**config.mk**
```make
export PLATFORM = asap7
export DESIGN_NAME = uart_tx_cfg
export DESIGN_NICKNAME = d
export VERILOG_FILES = /design/src/rtl/uart_pkg.sv /design/src/rtl/uart_fifo.sv /design/src/rtl/uart_tx_cfg.sv
export SDC_FILE = /design/constraint.sdc
export NUM_CORES = 1
export LEC_CHECK = 0
export BUFFER_PORTS_ARGS = -buffer_cell BUFx2_ASAP7_75t_R
export CORE_ASPECT_RATIO = 0.5
export CORE_MARGIN = 1
export CORE_UTILIZATION = 49
export CORNER = BC
export CTS_CLUSTER_SIZE = 40
export DETAILED_ROUTE_END_ITERATION = 8
export HOLD_SLACK_MARGIN = 8.0
export PLACE_DENSITY = 0.68
export SYNTH_ARGS = -nofsm -noshare
export SYNTH_HDL_FRONTEND = slang
export SYNTH_HIERARCHICAL = 1
export SYNTH_MINIMUM_KEEP_SIZE = 0
export SYNTH_SLANG_ARGS = --single-unit
```
**constraint.sdc**
```tcl
# times in ps, capacitances in fF
create_clock -name clock -period 300 [get_ports clock]
set_input_delay 15 -clock clock [delete_from_list [all_inputs] [get_ports clock]]
set_output_delay 15 -clock clock [all_outputs]
set_load 5 [all_outputs]
```
**src/rtl/uart_pkg.sv**
```systemverilog
// Shared UART encodings: character length, parity mode, frame FSM states and latched frame config.
package uart_pkg;

    typedef enum logic [1:0] {
        DB_5 = 2'b00,
        DB_6 = 2'b01,
        DB_7 = 2'b10,
        DB_8 = 2'b11
    } data_bits_t;

    typedef enum logic [1:0] {
        PAR_NONE     = 2'b00,
        PAR_EVEN     = 2'b01,
        PAR_ODD      = 2'b10,
        PAR_NONE_ALT = 2'b11
    } parity_t;

    typedef enum logic [2:0] {
        ST_IDLE   = 3'd0,
        ST_START  = 3'd1,
        ST_DATA   = 3'd2,
        ST_PARITY = 3'd3,
        ST_STOP   = 3'd4
    } uart_state_t;

    typedef struct packed {
        data_bits_t bits;
        parity_t    parity;
        logic       stop2;
    } frame_cfg_t;

    // Index of the last data bit: 5 bits -> 4 ... 8 bits -> 7.
    function automatic logic [2:0] last_bit_idx(data_bits_t db);
        return 3'd4 + 3'(db);
    endfunction

    function automatic logic parity_on(parity_t p);
        return (p == PAR_EVEN) || (p == PAR_ODD);
    endfunction

endpackage

```
**src/rtl/uart_fifo.sv**
```systemverilog
// Byte FIFO with power-of-two depth; head entry is visible on rd_data while non-empty.
module uart_fifo #(
    parameter int unsigned DEPTH = 4
) (
    input  logic                     clock,
    input  logic                     reset,
    input  logic                     push,
    input  logic [7:0]               wr_data,
    input  logic                     pop,
    output logic [7:0]               rd_data,
    output logic [$clog2(DEPTH):0]   count
);

    localparam int unsigned PW = $clog2(DEPTH);
    localparam int unsigned CW = PW + 1;

    logic [7:0]    mem [DEPTH];
    logic [PW-1:0] wr_ptr;
    logic [PW-1:0] rd_ptr;
    logic          push_ok;
    logic          pop_ok;

    assign push_ok = push && (count < CW'(DEPTH));
    assign pop_ok  = pop && (count != '0);
    assign rd_data = mem[rd_ptr];

    always_ff @(posedge clock) begin
        if (push_ok) begin
            mem[wr_ptr] <= wr_data;
        end
    end

    // Pointers wrap naturally because DEPTH is a power of two.
    always_ff @(posedge clock) begin
        if (reset) begin
            wr_ptr <= '0;
            rd_ptr <= '0;
            count  <= '0;
        end else begin
            if (push_ok) wr_ptr <= wr_ptr + PW'(1);
            if (pop_ok)  rd_ptr <= rd_ptr + PW'(1);
            case ({push_ok, pop_ok})
                2'b10:   count <= count + CW'(1);
                2'b01:   count <= count - CW'(1);
                default: count <= count;
            endcase
        end
    end

endmodule

```
**src/rtl/uart_tx_cfg.sv**
```systemverilog
// Configurable UART transmitter: FIFO-fed, 5..8 data bits, optional even/odd parity, 1 or 2 stop bits.
module uart_tx_cfg
    import uart_pkg::*;
#(
    parameter int unsigned CLOCK_FREQUENCY = 100000000,
    parameter int unsigned BAUD_RATE       = 9600,
    parameter int unsigned FIFO_DEPTH      = 4
) (
    input  logic                          clock,
    input  logic                          reset,
    input  logic [7:0]                    data,
    input  logic                          valid,
    output logic                          ready,
    input  logic [1:0]                    data_bits,
    input  logic [1:0]                    parity_mode,
    input  logic                          stop_bits,
    output logic                          tx,
    output logic                          busy,
    output logic [$clog2(FIFO_DEPTH):0]   fifo_count
);

    localparam int unsigned DIVISOR = CLOCK_FREQUENCY / BAUD_RATE;
    localparam int unsigned BW      = (DIVISOR > 1) ? $clog2(DIVISOR) : 1;
    localparam int unsigned CW      = $clog2(FIFO_DEPTH) + 1;

    uart_state_t state_q, state_d;
    logic [BW-1:0] baud_q, baud_d;
    logic [2:0]    bit_idx_q, bit_idx_d;
    logic          stop_idx_q, stop_idx_d;
    logic [7:0]    shift_q, shift_d;
    logic          par_q, par_d;
    frame_cfg_t    cfg_q, cfg_d;
    logic          tx_d;
    logic          busy_d;
    logic          bit_done;
    logic          start_frame;
    logic          push;
    logic          pop;
    logic [7:0]    fifo_rd;
    logic [CW-1:0] count_d;

    assign ready    = (fifo_count < CW'(FIFO_DEPTH));
    assign push     = valid && ready;
    assign bit_done = (baud_q == BW'(DIVISOR - 1));

    uart_fifo #(.DEPTH(FIFO_DEPTH)) u_fifo (
        .clock   (clock),
        .reset   (reset),
        .push    (push),
        .wr_data (data),
        .pop     (pop),
        .rd_data (fifo_rd),
        .count   (fifo_count)
    );

    always_ff @(posedge clock) begin
        if (reset) begin
            state_q    <= ST_IDLE;
            baud_q     <= '0;
            bit_idx_q  <= '0;
            stop_idx_q <= 1'b0;
            shift_q    <= '0;
            par_q      <= 1'b0;
            cfg_q      <= '0;
            tx         <= 1'b1;
            busy       <= 1'b0;
        end else begin
            state_q    <= state_d;
            baud_q     <= baud_d;
            bit_idx_q  <= bit_idx_d;
            stop_idx_q <= stop_idx_d;
            shift_q    <= shift_d;
            par_q      <= par_d;
            cfg_q      <= cfg_d;
            tx         <= tx_d;
            busy       <= busy_d;
        end
    end

    // Next-state, line value and frame bookkeeping; tx_d is the line level for the coming cycle.
    always_comb begin
        state_d     = state_q;
        baud_d      = baud_q;
        bit_idx_d   = bit_idx_q;
        stop_idx_d  = stop_idx_q;
        shift_d     = shift_q;
        par_d       = par_q;
        cfg_d       = cfg_q;
        tx_d        = tx;
        pop         = 1'b0;
        start_frame = 1'b0;

        if (state_q != ST_IDLE) begin
            baud_d = bit_done ? '0 : baud_q + BW'(1);
        end

        case (state_q)
            ST_IDLE: begin
                start_frame = (fifo_count != '0);
            end
            ST_START: begin
                if (bit_done) begin
                    state_d = ST_DATA;
                    tx_d    = shift_q[0];
                end
            end
            ST_DATA: begin
                if (bit_done) begin
                    par_d   = par_q ^ shift_q[0];
                    shift_d = {1'b0, shift_q[7:1]};
                    if (bit_idx_q == last_bit_idx(cfg_q.bits)) begin
                        if (parity_on(cfg_q.parity)) begin
                            state_d = ST_PARITY;
                            tx_d    = par_d ^ (cfg_q.parity == PAR_ODD);
                        end else begin
                            state_d = ST_STOP;
                            tx_d    = 1'b1;
                        end
                    end else begin
                        bit_idx_d = bit_idx_q + 3'd1;
                        tx_d      = shift_q[1];
                    end
                end
            end
            ST_PARITY: begin
                if (bit_done) begin
                    state_d = ST_STOP;
                    tx_d    = 1'b1;
                end
            end
            ST_STOP: begin
                if (bit_done) begin
                    if (stop_idx_q == cfg_q.stop2) begin
                        if (fifo_count != '0) begin
                            start_frame = 1'b1;
                        end else begin
                            state_d = ST_IDLE;
                            tx_d    = 1'b1;
                        end
                    end else begin
                        stop_idx_d = 1'b1;
                    end
                end
            end
            default: begin
                state_d = ST_IDLE;
                tx_d    = 1'b1;
            end
        endcase

        // Back-to-back frames start on the same edge the previous stop bit ends.
        if (start_frame) begin
            pop        = 1'b1;
            cfg_d      = '{bits: data_bits_t'(data_bits), parity: parity_t'(parity_mode), stop2: stop_bits};
            shift_d    = fifo_rd;
            par_d      = 1'b0;
            bit_idx_d  = '0;
            stop_idx_d = 1'b0;
            state_d    = ST_START;
            tx_d       = 1'b0;
        end

        count_d = fifo_count + CW'(push) - CW'(pop);
        busy_d  = (state_d != ST_IDLE) || (count_d != '0);
    end

endmodule

```
==> results.toml, run 1 <==
[status]
outcome = "finished clean"

[sta]
fin_setup_tns_ps = 0
grt_setup_unrepaired = "false"
timing.final.max_slew_violations = 0
period_minus_slack_ps = 247
maxSlewHeadroom_pct = 63.1
period_share_pct = 82.4
max_slew.worst_pin.slew_ps = 118
clock-skew-final_ps = 4.30
fmax_mhz = 4040
hold_viol_final = 0
setup_viol = 0

[placement]
placement.cell_area_sq_um = 56.2
place.gp.congestion = 0.558
io_buffers = 21
dp_hpwl_um = 582

[cts]
numClockSinks = 78
ctsRootBufferMaster = "BUFx4"
cts_tree = "built"
htreeDepth = 3
clock_tree.buffer_depth = 2
clock_latency_ps = 49
cts_buffers = 9
clkTransAtPathRegs_ps = 19

[worst_setup_path]
arrival_ps = 288
cp-startpoint = "baud_q[0]"
crit_fanout = 10
cp-start-kind = "flip-flop"
end_kind = "flip-flop"
critPathKind = "flip-flop to flip-flop"
r2r_start = "baud_q[0]"
cp.required_ps = 341

[power_and_ir_drop]
intPower_mw = 1.23
vdd_drop_max_mv = 6.69
powerDensity_nw_per_um2 = 28100
clkPwrFrac_pct = 23.4
finalPower_mw = 1.77
p_seq_share_pct = 41.3
p_leak_nw = 38.4
switching_share_pct = 30.7
power_frac_comb_pct = 35.3
switchingPower_mw = 0.542

[cells_and_area]
utilization_pct = 57.4
area_delta_synth_final_pct = 13.0
final_area_sq_um = 62.9
antenna_cells = 0
fin_nets = 506
drive_gt1_share_pct = 32.1

[synthesis]
yosysWarnings = 33
avgSynthCellArea_sq_um = 0.130
synth_top_area_share_pct = 40.9
syn-cell-area_sq_um = 55.6
post-synth-top-area-cell = "DFFHQNx1"
ys_async_sr_fraction_pct = 0
synthesis.nets = 445
yosys.cell_types.count = 33
synth_most_common_cell = "DFFHQNx1"
netlist_top_cells_count = "DFFHQNx1 (78), INVx1 (47), NOR2x1 (45)"
synth_area_leaders = "DFFHQNx1 (41%), NOR2x1 (7.1%), AO21x1 (6.9%)"
ys_ff_latch = 78
synth_cells = 429
seq_area_frac_synth_pct = 40.9
dominantRegCellSynth = "DFFHQNx1"

[floorplan]
row_count = 27
die_h_um = 9.54
dieWidth_um = 17.1
fp.coreArea_sq_um = 109
io_pins = 22
die-area_sq_um = 163
initial_core_util_pct = 50.8

[hold_path]
hold_class = "primary input to flip-flop"
hp-start = "reset"

[grt]
use_m2_pct = 16.8
grt-ovfl-total = 0
grt_pass1_wl_um = 1490
grt_max_degree = 33
gr-max-usage-layer = "M2"
gr-usage-m3_pct = 13.6
use_m4_pct = 2.69
grt_pass1_vias = 3406
grt_use_total_pct = 7.13

[drt]
firstDrtPassIters = 3
drc = 0
wirelength_um = 886
routed_via_density = 6.75
drtIter0Drc = 62
vias = 3704
wire_per_inst_um = 1.61
ant_nets = 0

[job]
maxCapViolations = 0
==> sequential cells by signal, indices dropped and copies added, names as in the netlist, named ones only <==
| signal | flops |
|---|---|
| bit_idx_q | 3 |
| u_fifo/count | 3 |
| cfg_q | 5 |
| baud_q | 14 |
| state_q | 3 |
| par_q | 1 |
| shift_q | 8 |
| u_fifo/wr_ptr | 2 |
| tx | 1 |
| stop_idx_q | 1 |
| u_fifo/mem | 32 |
| busy | 1 |
| u_fifo/rd_ptr | 2 |
==> timing repair <==
item	4_1_cts	5_1_grt
endpoints found under the hold margin	50	4
gates resized for setup	0	0
hold buffers	44	4
setup buffers	0	0
==> area by class of cell <==
class / instances / area, sq um
Multi-Input combinational cell: 281 / 28.0
Inverter: 48 / 2.11
Clock buffer: 14 / 2.78
Fill cell: 571 / 46.6
Timing Repair Buffer: 72 / 5.29
Sequential cell: 78 / 22.7
Tap cell: 54 / 1.57
Clock inverter: 2 / 0.394
==> kinds of logic after synthesis <==
group | count (synthesis) | synth area share [%]
XOR/XNOR | 14 | 4.09
AND/OR/NAND/NOR | 164 | 26.8
flip-flops | 78 | 40.9
buffers and inverters | 70 | 8.86
AO/OA/AOI/OAI | 103 | 19.4
==> cell usage in the layout (no fill, tap or decap), types with 2 or more instances in the layout <==
cell / count
DFFHQNx1: 78
OR2x2: 6
AO22x1: 4
OR5x1: 2
OA211x2: 16
OAI21x1: 9
AND3x1: 28
BUFx24: 4
OR4x1: 11
BUFx4: 9
AOI22x1: 3
OR3x1: 20
AOI21x1: 6
BUFx2: 69
NOR3x1: 2
XNOR2x1: 2
INVx1: 47
AO21x2: 8
NOR2x1: 45
NAND2x1: 26
AO21x1: 44
XNOR2x2: 6
AND4x1: 7
OA21x2: 10
AND2x2: 15
XOR2x2: 6
BUFx3: 3
==> final timing paths <==
kind / to / slack, ps / cells past startpoint
min reg2reg: stop_idx_q / 43 / 1
max: bit_idx_q[2] / 53 / 6
min: tx / 12 / 4
max reg2reg: bit_idx_q[2] / 53 / 6
==> through the flow <==
stage | worst slack [ps] | std cells | hold WS [ps]
floorplan | 29.2 | 429 | 9.73
global placement | 53.2 | 485 | 34.6
detailed placement | 50.5 | 485 | 34.4
CTS | 52.6 | 545 | 8.39
global route | 42.9 | 549 | 11.0
finish | 52.7 | 549 | 12.5
==> metal layers <==
| layer | routed length [um] | part of all wire, % |
|---|---|---|
| M4 | 59 | 6.7 |
| M2 | 402 | 45 |
| M3 | 407 | 46 |
| M7 | 0 | 0 |
| M5 | 17 | 1.9 |
| M6 | 0 | 0 |
==> worst max-delay path, cell delays in order, from the launching register on <==
cell,delay [ps]
DFFHQNx1,48
OR4x1,37
OR5x1,42
OR3x1,45
OR4x1,39
XNOR2x1,12
AND2x4,15
==> power groups by stage <==
| stage | logic (mW) | registers, mW | clock network, mW |
|---|---|---|---|
| 4_1_cts | 0.622 | 0.731 | 0.416 |
| 6_report | 0.624 | 0.730 | 0.413 |
| 5_1_grt | 0.653 | 0.740 | 0.429 |
| 2_1_floorplan | 0.557 | 0.733 | 0 |
| 3_3_place_gp | 0.587 | 0.747 | 0 |
| 3_5_place_dp | 0.589 | 0.747 | 0 |
(Power assumes the default switching activity.)
==> run 2, diff against run 1 <==
==> constraint.sdc (replaced) <==
# times in ps, capacitances in fF
create_clock -name clock -period 255 [get_ports clock]
set_input_delay 12.75 -clock clock [delete_from_list [all_inputs] [get_ports clock]]
set_output_delay 12.75 -clock clock [all_outputs]
set_load 5 [all_outputs]
==> run 2 against run 1 <==
Clock skew is 0.97 ps lower. Critical path depth grew 3. Sequential power up 16%. Flip-flop and latch count unchanged. Cell count up 2.6%. Highest routed layer unchanged. Largest cell class unchanged. Fmax is 5.4% higher. Setup slack lost 32 ps.
==> results.toml, run 2 (synthesized netlist as in run 1, its figures left out) <==
[status]
outcome = "finished clean"

[floorplan]
dieWidth_um = 17.1
die-area_sq_um = 163
fp.coreArea_sq_um = 109
initial_core_util_pct = 50.8
io_pins = 22
row_count = 27
die_h_um = 9.54

[cells_and_area]
antenna_cells = 0
drive_gt1_share_pct = 34.6
final_area_sq_um = 62.8
instances_no_fill = 563
final_cell_mix = "DFFHQNx1 (78), BUFx2 (70), NOR2x1 (45), INVx1 (44), AO21x1 (44)"
top_regs = "u_fifo/mem x32, baud_q x14, shift_q x8"
fin_nets = 520
final_common_cell = "DFFHQNx1"
regMostFlops = "u_fifo/mem"
largest_reg_flops = 32
area_delta_synth_final_pct = 12.9
num-fill-cells = 594

[worst_setup_path]
arrival_ps = 272
cp-start-kind = "flip-flop"
end_kind = "flip-flop"
ff2ff_setup_slack_ps = 20
cp.required_ps = 292
r2r_start = "baud_q[9]"
reg2reg_depth = 9
crit_fanout = 17
worstReg2RegEnd = "u_fifo/count[1]"
critPathKind = "flip-flop to flip-flop"
cp-startpoint = "baud_q[9]"

[drt]
ant_nets = 0
wire_per_inst_um = 1.60
drc = 0
firstDrtPassIters = 4
wirelength_um = 899
routed_via_density = 6.58
drtIter0Drc = 65
vias = 3702

[job]
maxCapViolations = 0

[hold_path]
hp-start = "reset"
hold_class = "primary input to flip-flop"
min_to = "tx"
holdPathStages = 4

[placement]
io_buffers = 21
dp_hpwl_um = 597
pre_cts_ws_ps = 21.2
placement.cell_area_sq_um = 57.4
place.gp.congestion = 0.534
dp.cells = 498

[power_and_ir_drop]
clkPwrFrac_pct = 16.6
vdd_drop_max_mv = 6.72
intPower_mw = 1.32
switchingPower_mw = 0.637
power_frac_comb_pct = 39.9
p_seq_share_pct = 43.5
powerDensity_nw_per_um2 = 31100
switching_share_pct = 32.6
p_leak_nw = 38.8

[grt]
grt_pass1_vias = 3424
grt_use_total_pct = 7.22
grt-ovfl-total = 0
grt_pass1_wl_um = 1500
grt_max_degree = 33

[cts]
ctsRootBufferMaster = "BUFx4"
ctsResizeCount = 0
clkTransAtPathRegs_ps = 19
cts_buffers = 9
clock_latency_ps = 48
postCtsSetupRepairBufs = 0
clock_tree.buffer_depth = 2
cts_tree = "built"
numClockSinks = 78
htreeDepth = 3

[sta]
fin_setup_tns_ps = 0
maxSlewHeadroom_pct = 64.4
max_slew.worst_pin.slew_ps = 114
hold_viol_final = 0
period_minus_slack_ps = 235
fin_ws_ps = 20.3
grt_setup_unrepaired = "false"
period_share_pct = 92.0
clock-skew-final_ps = 3.33
setup_viol = 0
timing.final.max_slew_violations = 0
fmax_mhz = 4260
==> run 2: layout make-up <==
class | instances | area [sq um] | area share [%]
Clock inverter | 4 | 0.321 | 0.511
Clock buffer | 12 | 1.50 | 2.39
Multi-Input combinational cell | 281 | 28.0 | 44.5
Inverter | 48 | 2.16 | 3.43
Sequential cell | 78 | 22.7 | 36.2
Tap cell | 54 | 1.57 | 2.51
Timing Repair Buffer | 86 | 6.56 | 10.4
==> run 2: worst max path at each step <==
stage	end	cells past startpoint
6_report	u_fifo/count[1]	9
2_1_floorplan	flip-flop	11
5_1_grt	u_fifo/count[1]	9
4_1_cts	u_fifo/count[1]	9
3_5_place_dp	busy	6
3_3_place_gp	busy	6
==> run 2: critical path, cell delays in order, from the launching register on <==
cell	delay [ps]
DFFHQNx1	48
NAND2x1	14
OR5x1	35
NOR3x1	20
OAI21x1	15
INVx2	10
BUFx6f	18
OA211x2	30
OR3x1	23
AOI21x1	8
==> run 2: timing repair <==
item	CTS	global route
endpoints found under the hold margin	50	0
hold buffers	49	0
endpoints found under the setup margin	0	0
==> run 2: routing by layer <==
metal  routed length, um  GRT usage [%]  up-vias
M7                     0              0        -
M6                     0              0        0
M5                    20           1.95        0
M4                    58           2.77       22
M3                   401           13.2      136
M2                   418           17.4     1954
M1                     -              -     1590
==> run 2: power groups by stage <==
stage | Combinational, mW | Clock, mW | Sequential (mW)
after global routing | 0.816 | 0.343 | 0.858
after CTS | 0.779 | 0.330 | 0.850
final | 0.781 | 0.325 | 0.849
after global placement | 0.727 | 0 | 0.869
after detailed placement | 0.730 | 0 | 0.869
after floorplan | 0.657 | 0 | 0.863
==> run 2: stage by stage <==
| step | hold WS (ps) | total power [mW] | util, % |
|---|---|---|---|
| after detailed placement | 32.3 | 1.60 | 52.5 |
| final | 11.2 | 1.95 | 57.4 |
| after global placement | 32.2 | 1.60 | 52.5 |
| after global routing | 8.84 | 2.02 | 57.4 |
| after floorplan | 7.48 | 1.52 | - |
| after CTS | 9.11 | 1.96 | 57.4 |
==> run 3, diff against run 2 <==
--- a/config.mk
+++ b/config.mk
@@ -5,6 +5,7 @@
 export SDC_FILE = /design/constraint.sdc
 export NUM_CORES = 1
 export LEC_CHECK = 0
+export ABC_AREA = 1
 export BUFFER_PORTS_ARGS = -buffer_cell BUFx2_ASAP7_75t_R
 export CORE_ASPECT_RATIO = 0.5
 export CORE_MARGIN = 1
==> run 3 against run 2 <==
Non-clock buffer count decreased by 6. Via count is 7.5% higher. Clock-buffer cell count did not move. Fmax is 3.3% higher. Clock skew up 0.42 ps. Largest power group is now combinational cells.
==> results.toml, run 3 <==
[status]
outcome = "finished clean"

[job]
maxCapViolations = 0

[synthesis]
ys_ff_latch = 78
synth_area_leaders = "DFFHQNx1 (37%), NAND2x1 (11%), NOR2x1 (7.6%)"
seq_area_frac_synth_pct = 37.5
synth_most_common_cell = "DFFHQNx1"
synthesis.nets = 494
post-synth-top-area-cell = "DFFHQNx1"
synth_top_area_share_pct = 37.5
netlist_top_cells_count = "DFFHQNx1 (78), NAND2x1 (77), NOR2x1 (53)"
avgSynthCellArea_sq_um = 0.127
syn-cell-area_sq_um = 60.7
dominantRegCellSynth = "DFFHQNx1"
ys_async_sr_fraction_pct = 0
yosys.cell_types.count = 36
synth_cells = 478
yosysWarnings = 33

[power_and_ir_drop]
finalPower_mw = 2.15
intPower_mw = 1.37
power_frac_comb_pct = 42.7
p_leak_nw = 42.8
clkPwrFrac_pct = 18.1
p_seq_share_pct = 39.2
powerDensity_nw_per_um2 = 31100
vdd_drop_max_mv = 7.17
switchingPower_mw = 0.781
switching_share_pct = 36.2

[sta]
max_slew.worst_pin.slew_ps = 82.2
setup_viol = 0
timing.final.max_slew_violations = 0
clock-skew-final_ps = 3.75
period_share_pct = 89.1
period_minus_slack_ps = 227
hold_viol_final = 0
maxSlewHeadroom_pct = 74.3
fin_setup_tns_ps = 0
fmax_mhz = 4400
grt_setup_unrepaired = "false"

[drt]
wirelength_um = 971
drtIter0Drc = 74
drc = 0
wire_per_inst_um = 1.58
firstDrtPassIters = 2
routed_via_density = 6.46
ant_nets = 0
vias = 3979

[grt]
grt_use_total_pct = 7.08
grt_max_degree = 18
grt_pass1_wl_um = 1650
grt-ovfl-total = 0
grt_pass1_vias = 3783

[cts]
clkTransAtPathRegs_ps = 20
clock_tree.buffer_depth = 2
cts_buffers = 9
postCtsSetupRepairBufs = 0
cts_tree = "built"
ctsResizeCount = 0
ctsRootBufferMaster = "BUFx4"
hold_buffers = 52
numClockSinks = 78
htreeDepth = 3
clock_latency_ps = 48

[worst_setup_path]
ff2ff_setup_slack_ps = 28
end_kind = "flip-flop"
arrival_ps = 267
cp-start-kind = "flip-flop"
r2r_start = "u_fifo/count[1]"
reg2reg_depth = 9
critPathKind = "flip-flop to flip-flop"
crit_fanout = 6
worstReg2RegEnd = "u_fifo/count[0]"
cp.required_ps = 295

[floorplan]
initial_core_util_pct = 51.3
io_pins = 22
fp.coreArea_sq_um = 118
row_count = 28
die-area_sq_um = 175
die_h_um = 9.87
dieWidth_um = 17.7

[cells_and_area]
drive_gt1_share_pct = 34.1
area_delta_synth_final_pct = 14.1
final_cell_mix = "DFFHQNx1 (77), NAND2x1 (76), BUFx2 (73), NOR2x1 (53), AO21x1 (49)"
largest_reg_flops = 32
fin_nets = 571
antenna_cells = 0
final_common_cell = "DFFHQNx1"
num-fill-cells = 624
regMostFlops = "u_fifo/mem"
top_regs = "u_fifo/mem x32, baud_q x14, shift_q x8"

[placement]
io_buffers = 21
dp_hpwl_um = 683
place.gp.congestion = 0.543

[hold_path]
hp-start = "valid"
min_to = "busy"
hold_class = "primary input to flip-flop"
holdPathStages = 6
## run 3: cell count changes in the layout (fill, tap and decap cells not counted), moves of 6 or more
cell	delta
OR3x1	-19
NAND3x1	+6
NAND2x2	+9
AO21x2	-6
OA21x2	+25
OR4x1	-10
OA211x2	-13
NOR2x1	+8
AOI21x1	+18
AND3x1	-12
NAND2x1	+50
BUFx3	-9
## run 3: metal layers
layer	routed length (um)	part of all wire, %	track usage, %	vias up
M7	0	0	0	-
M6	0	0	0	0
M5	25	2.6	1.94	0
M4	48	4.9	2.17	25
M3	455	47	14.0	117
M2	441	45	16.3	2130
M1	-	-	-	1707
## run 3: power by group through the flow
stage / sequential, mW / clock, mW / combinational [mW]
after CTS: 0.845 / 0.396 / 0.921
final: 0.845 / 0.391 / 0.919
after detailed placement: 0.865 / 0 / 0.867
after floorplan: 0.853 / 0 / 0.798
after global routing: 0.853 / 0.408 / 0.963
after global placement: 0.864 / 0 / 0.862
## run 3: layout make-up
| cell class | instances | area [sq um] | area share [%] |
|---|---|---|---|
| tap | 56 | 1.63 | 2.36 |
| sequential | 78 | 22.8 | 32.9 |
| inverter | 52 | 2.52 | 3.64 |
| multi-input combinational | 334 | 34.0 | 49.2 |
| timing repair buffer | 80 | 5.99 | 8.66 |
| clock inverter | 4 | 0.379 | 0.548 |
| clock buffer | 12 | 1.91 | 2.76 |
## run 3: per-stage QoR
step | std cells | hold slack [ps] | instance area, sq um | setup WS, ps | utilization, %
CTS | 616 | 11.4 | 69.2 | 28.0 | 58.5
floorplan | 478 | 9.37 | 60.8 | 0.677 | -
global route | 616 | 11.6 | 69.2 | 17.4 | 58.5
finish | 616 | 12.4 | 69.2 | 27.8 | 58.5
global placement | 548 | 30.1 | 63.1 | 28.8 | 53.3
detailed placement | 548 | 30.0 | 63.1 | 25.6 | 53.3
## run 3: worst max-delay path by stage
| stage | endpoint | cells past startpoint | start |
|---|---|---|---|
| floorplan | u_fifo/count[0] | 10 | u_fifo/count[1] |
| detailed placement | u_fifo/count[0] | 9 | u_fifo/count[1] |
| finish | u_fifo/count[0] | 9 | u_fifo/count[1] |
| global placement | u_fifo/count[0] | 9 | u_fifo/count[1] |
| CTS | u_fifo/count[0] | 9 | u_fifo/count[1] |
| global route | u_fifo/count[0] | 9 | u_fifo/count[1] |
## run 3: logic make-up after synthesis
| group | after synthesis | synth area share (%) |
|---|---|---|
| AO/OA/AOI/OAI | 132 | 22.6 |
| XOR/XNOR | 9 | 2.38 |
| buffers and inverters | 66 | 6.54 |
| flip-flops | 78 | 37.5 |
| AND/OR/NAND/NOR | 193 | 31.0 |
## run 3: worst max-delay path: stages (launching register included)
cell and delay [ps]:
DFFHQNx1 52, INVx3 17, NOR2x1 18, NAND2x2 18
INVx1 10, AOI21x1 21, OAI21x1 27, XOR2x2 31
AND2x2 17, NOR2x1 8
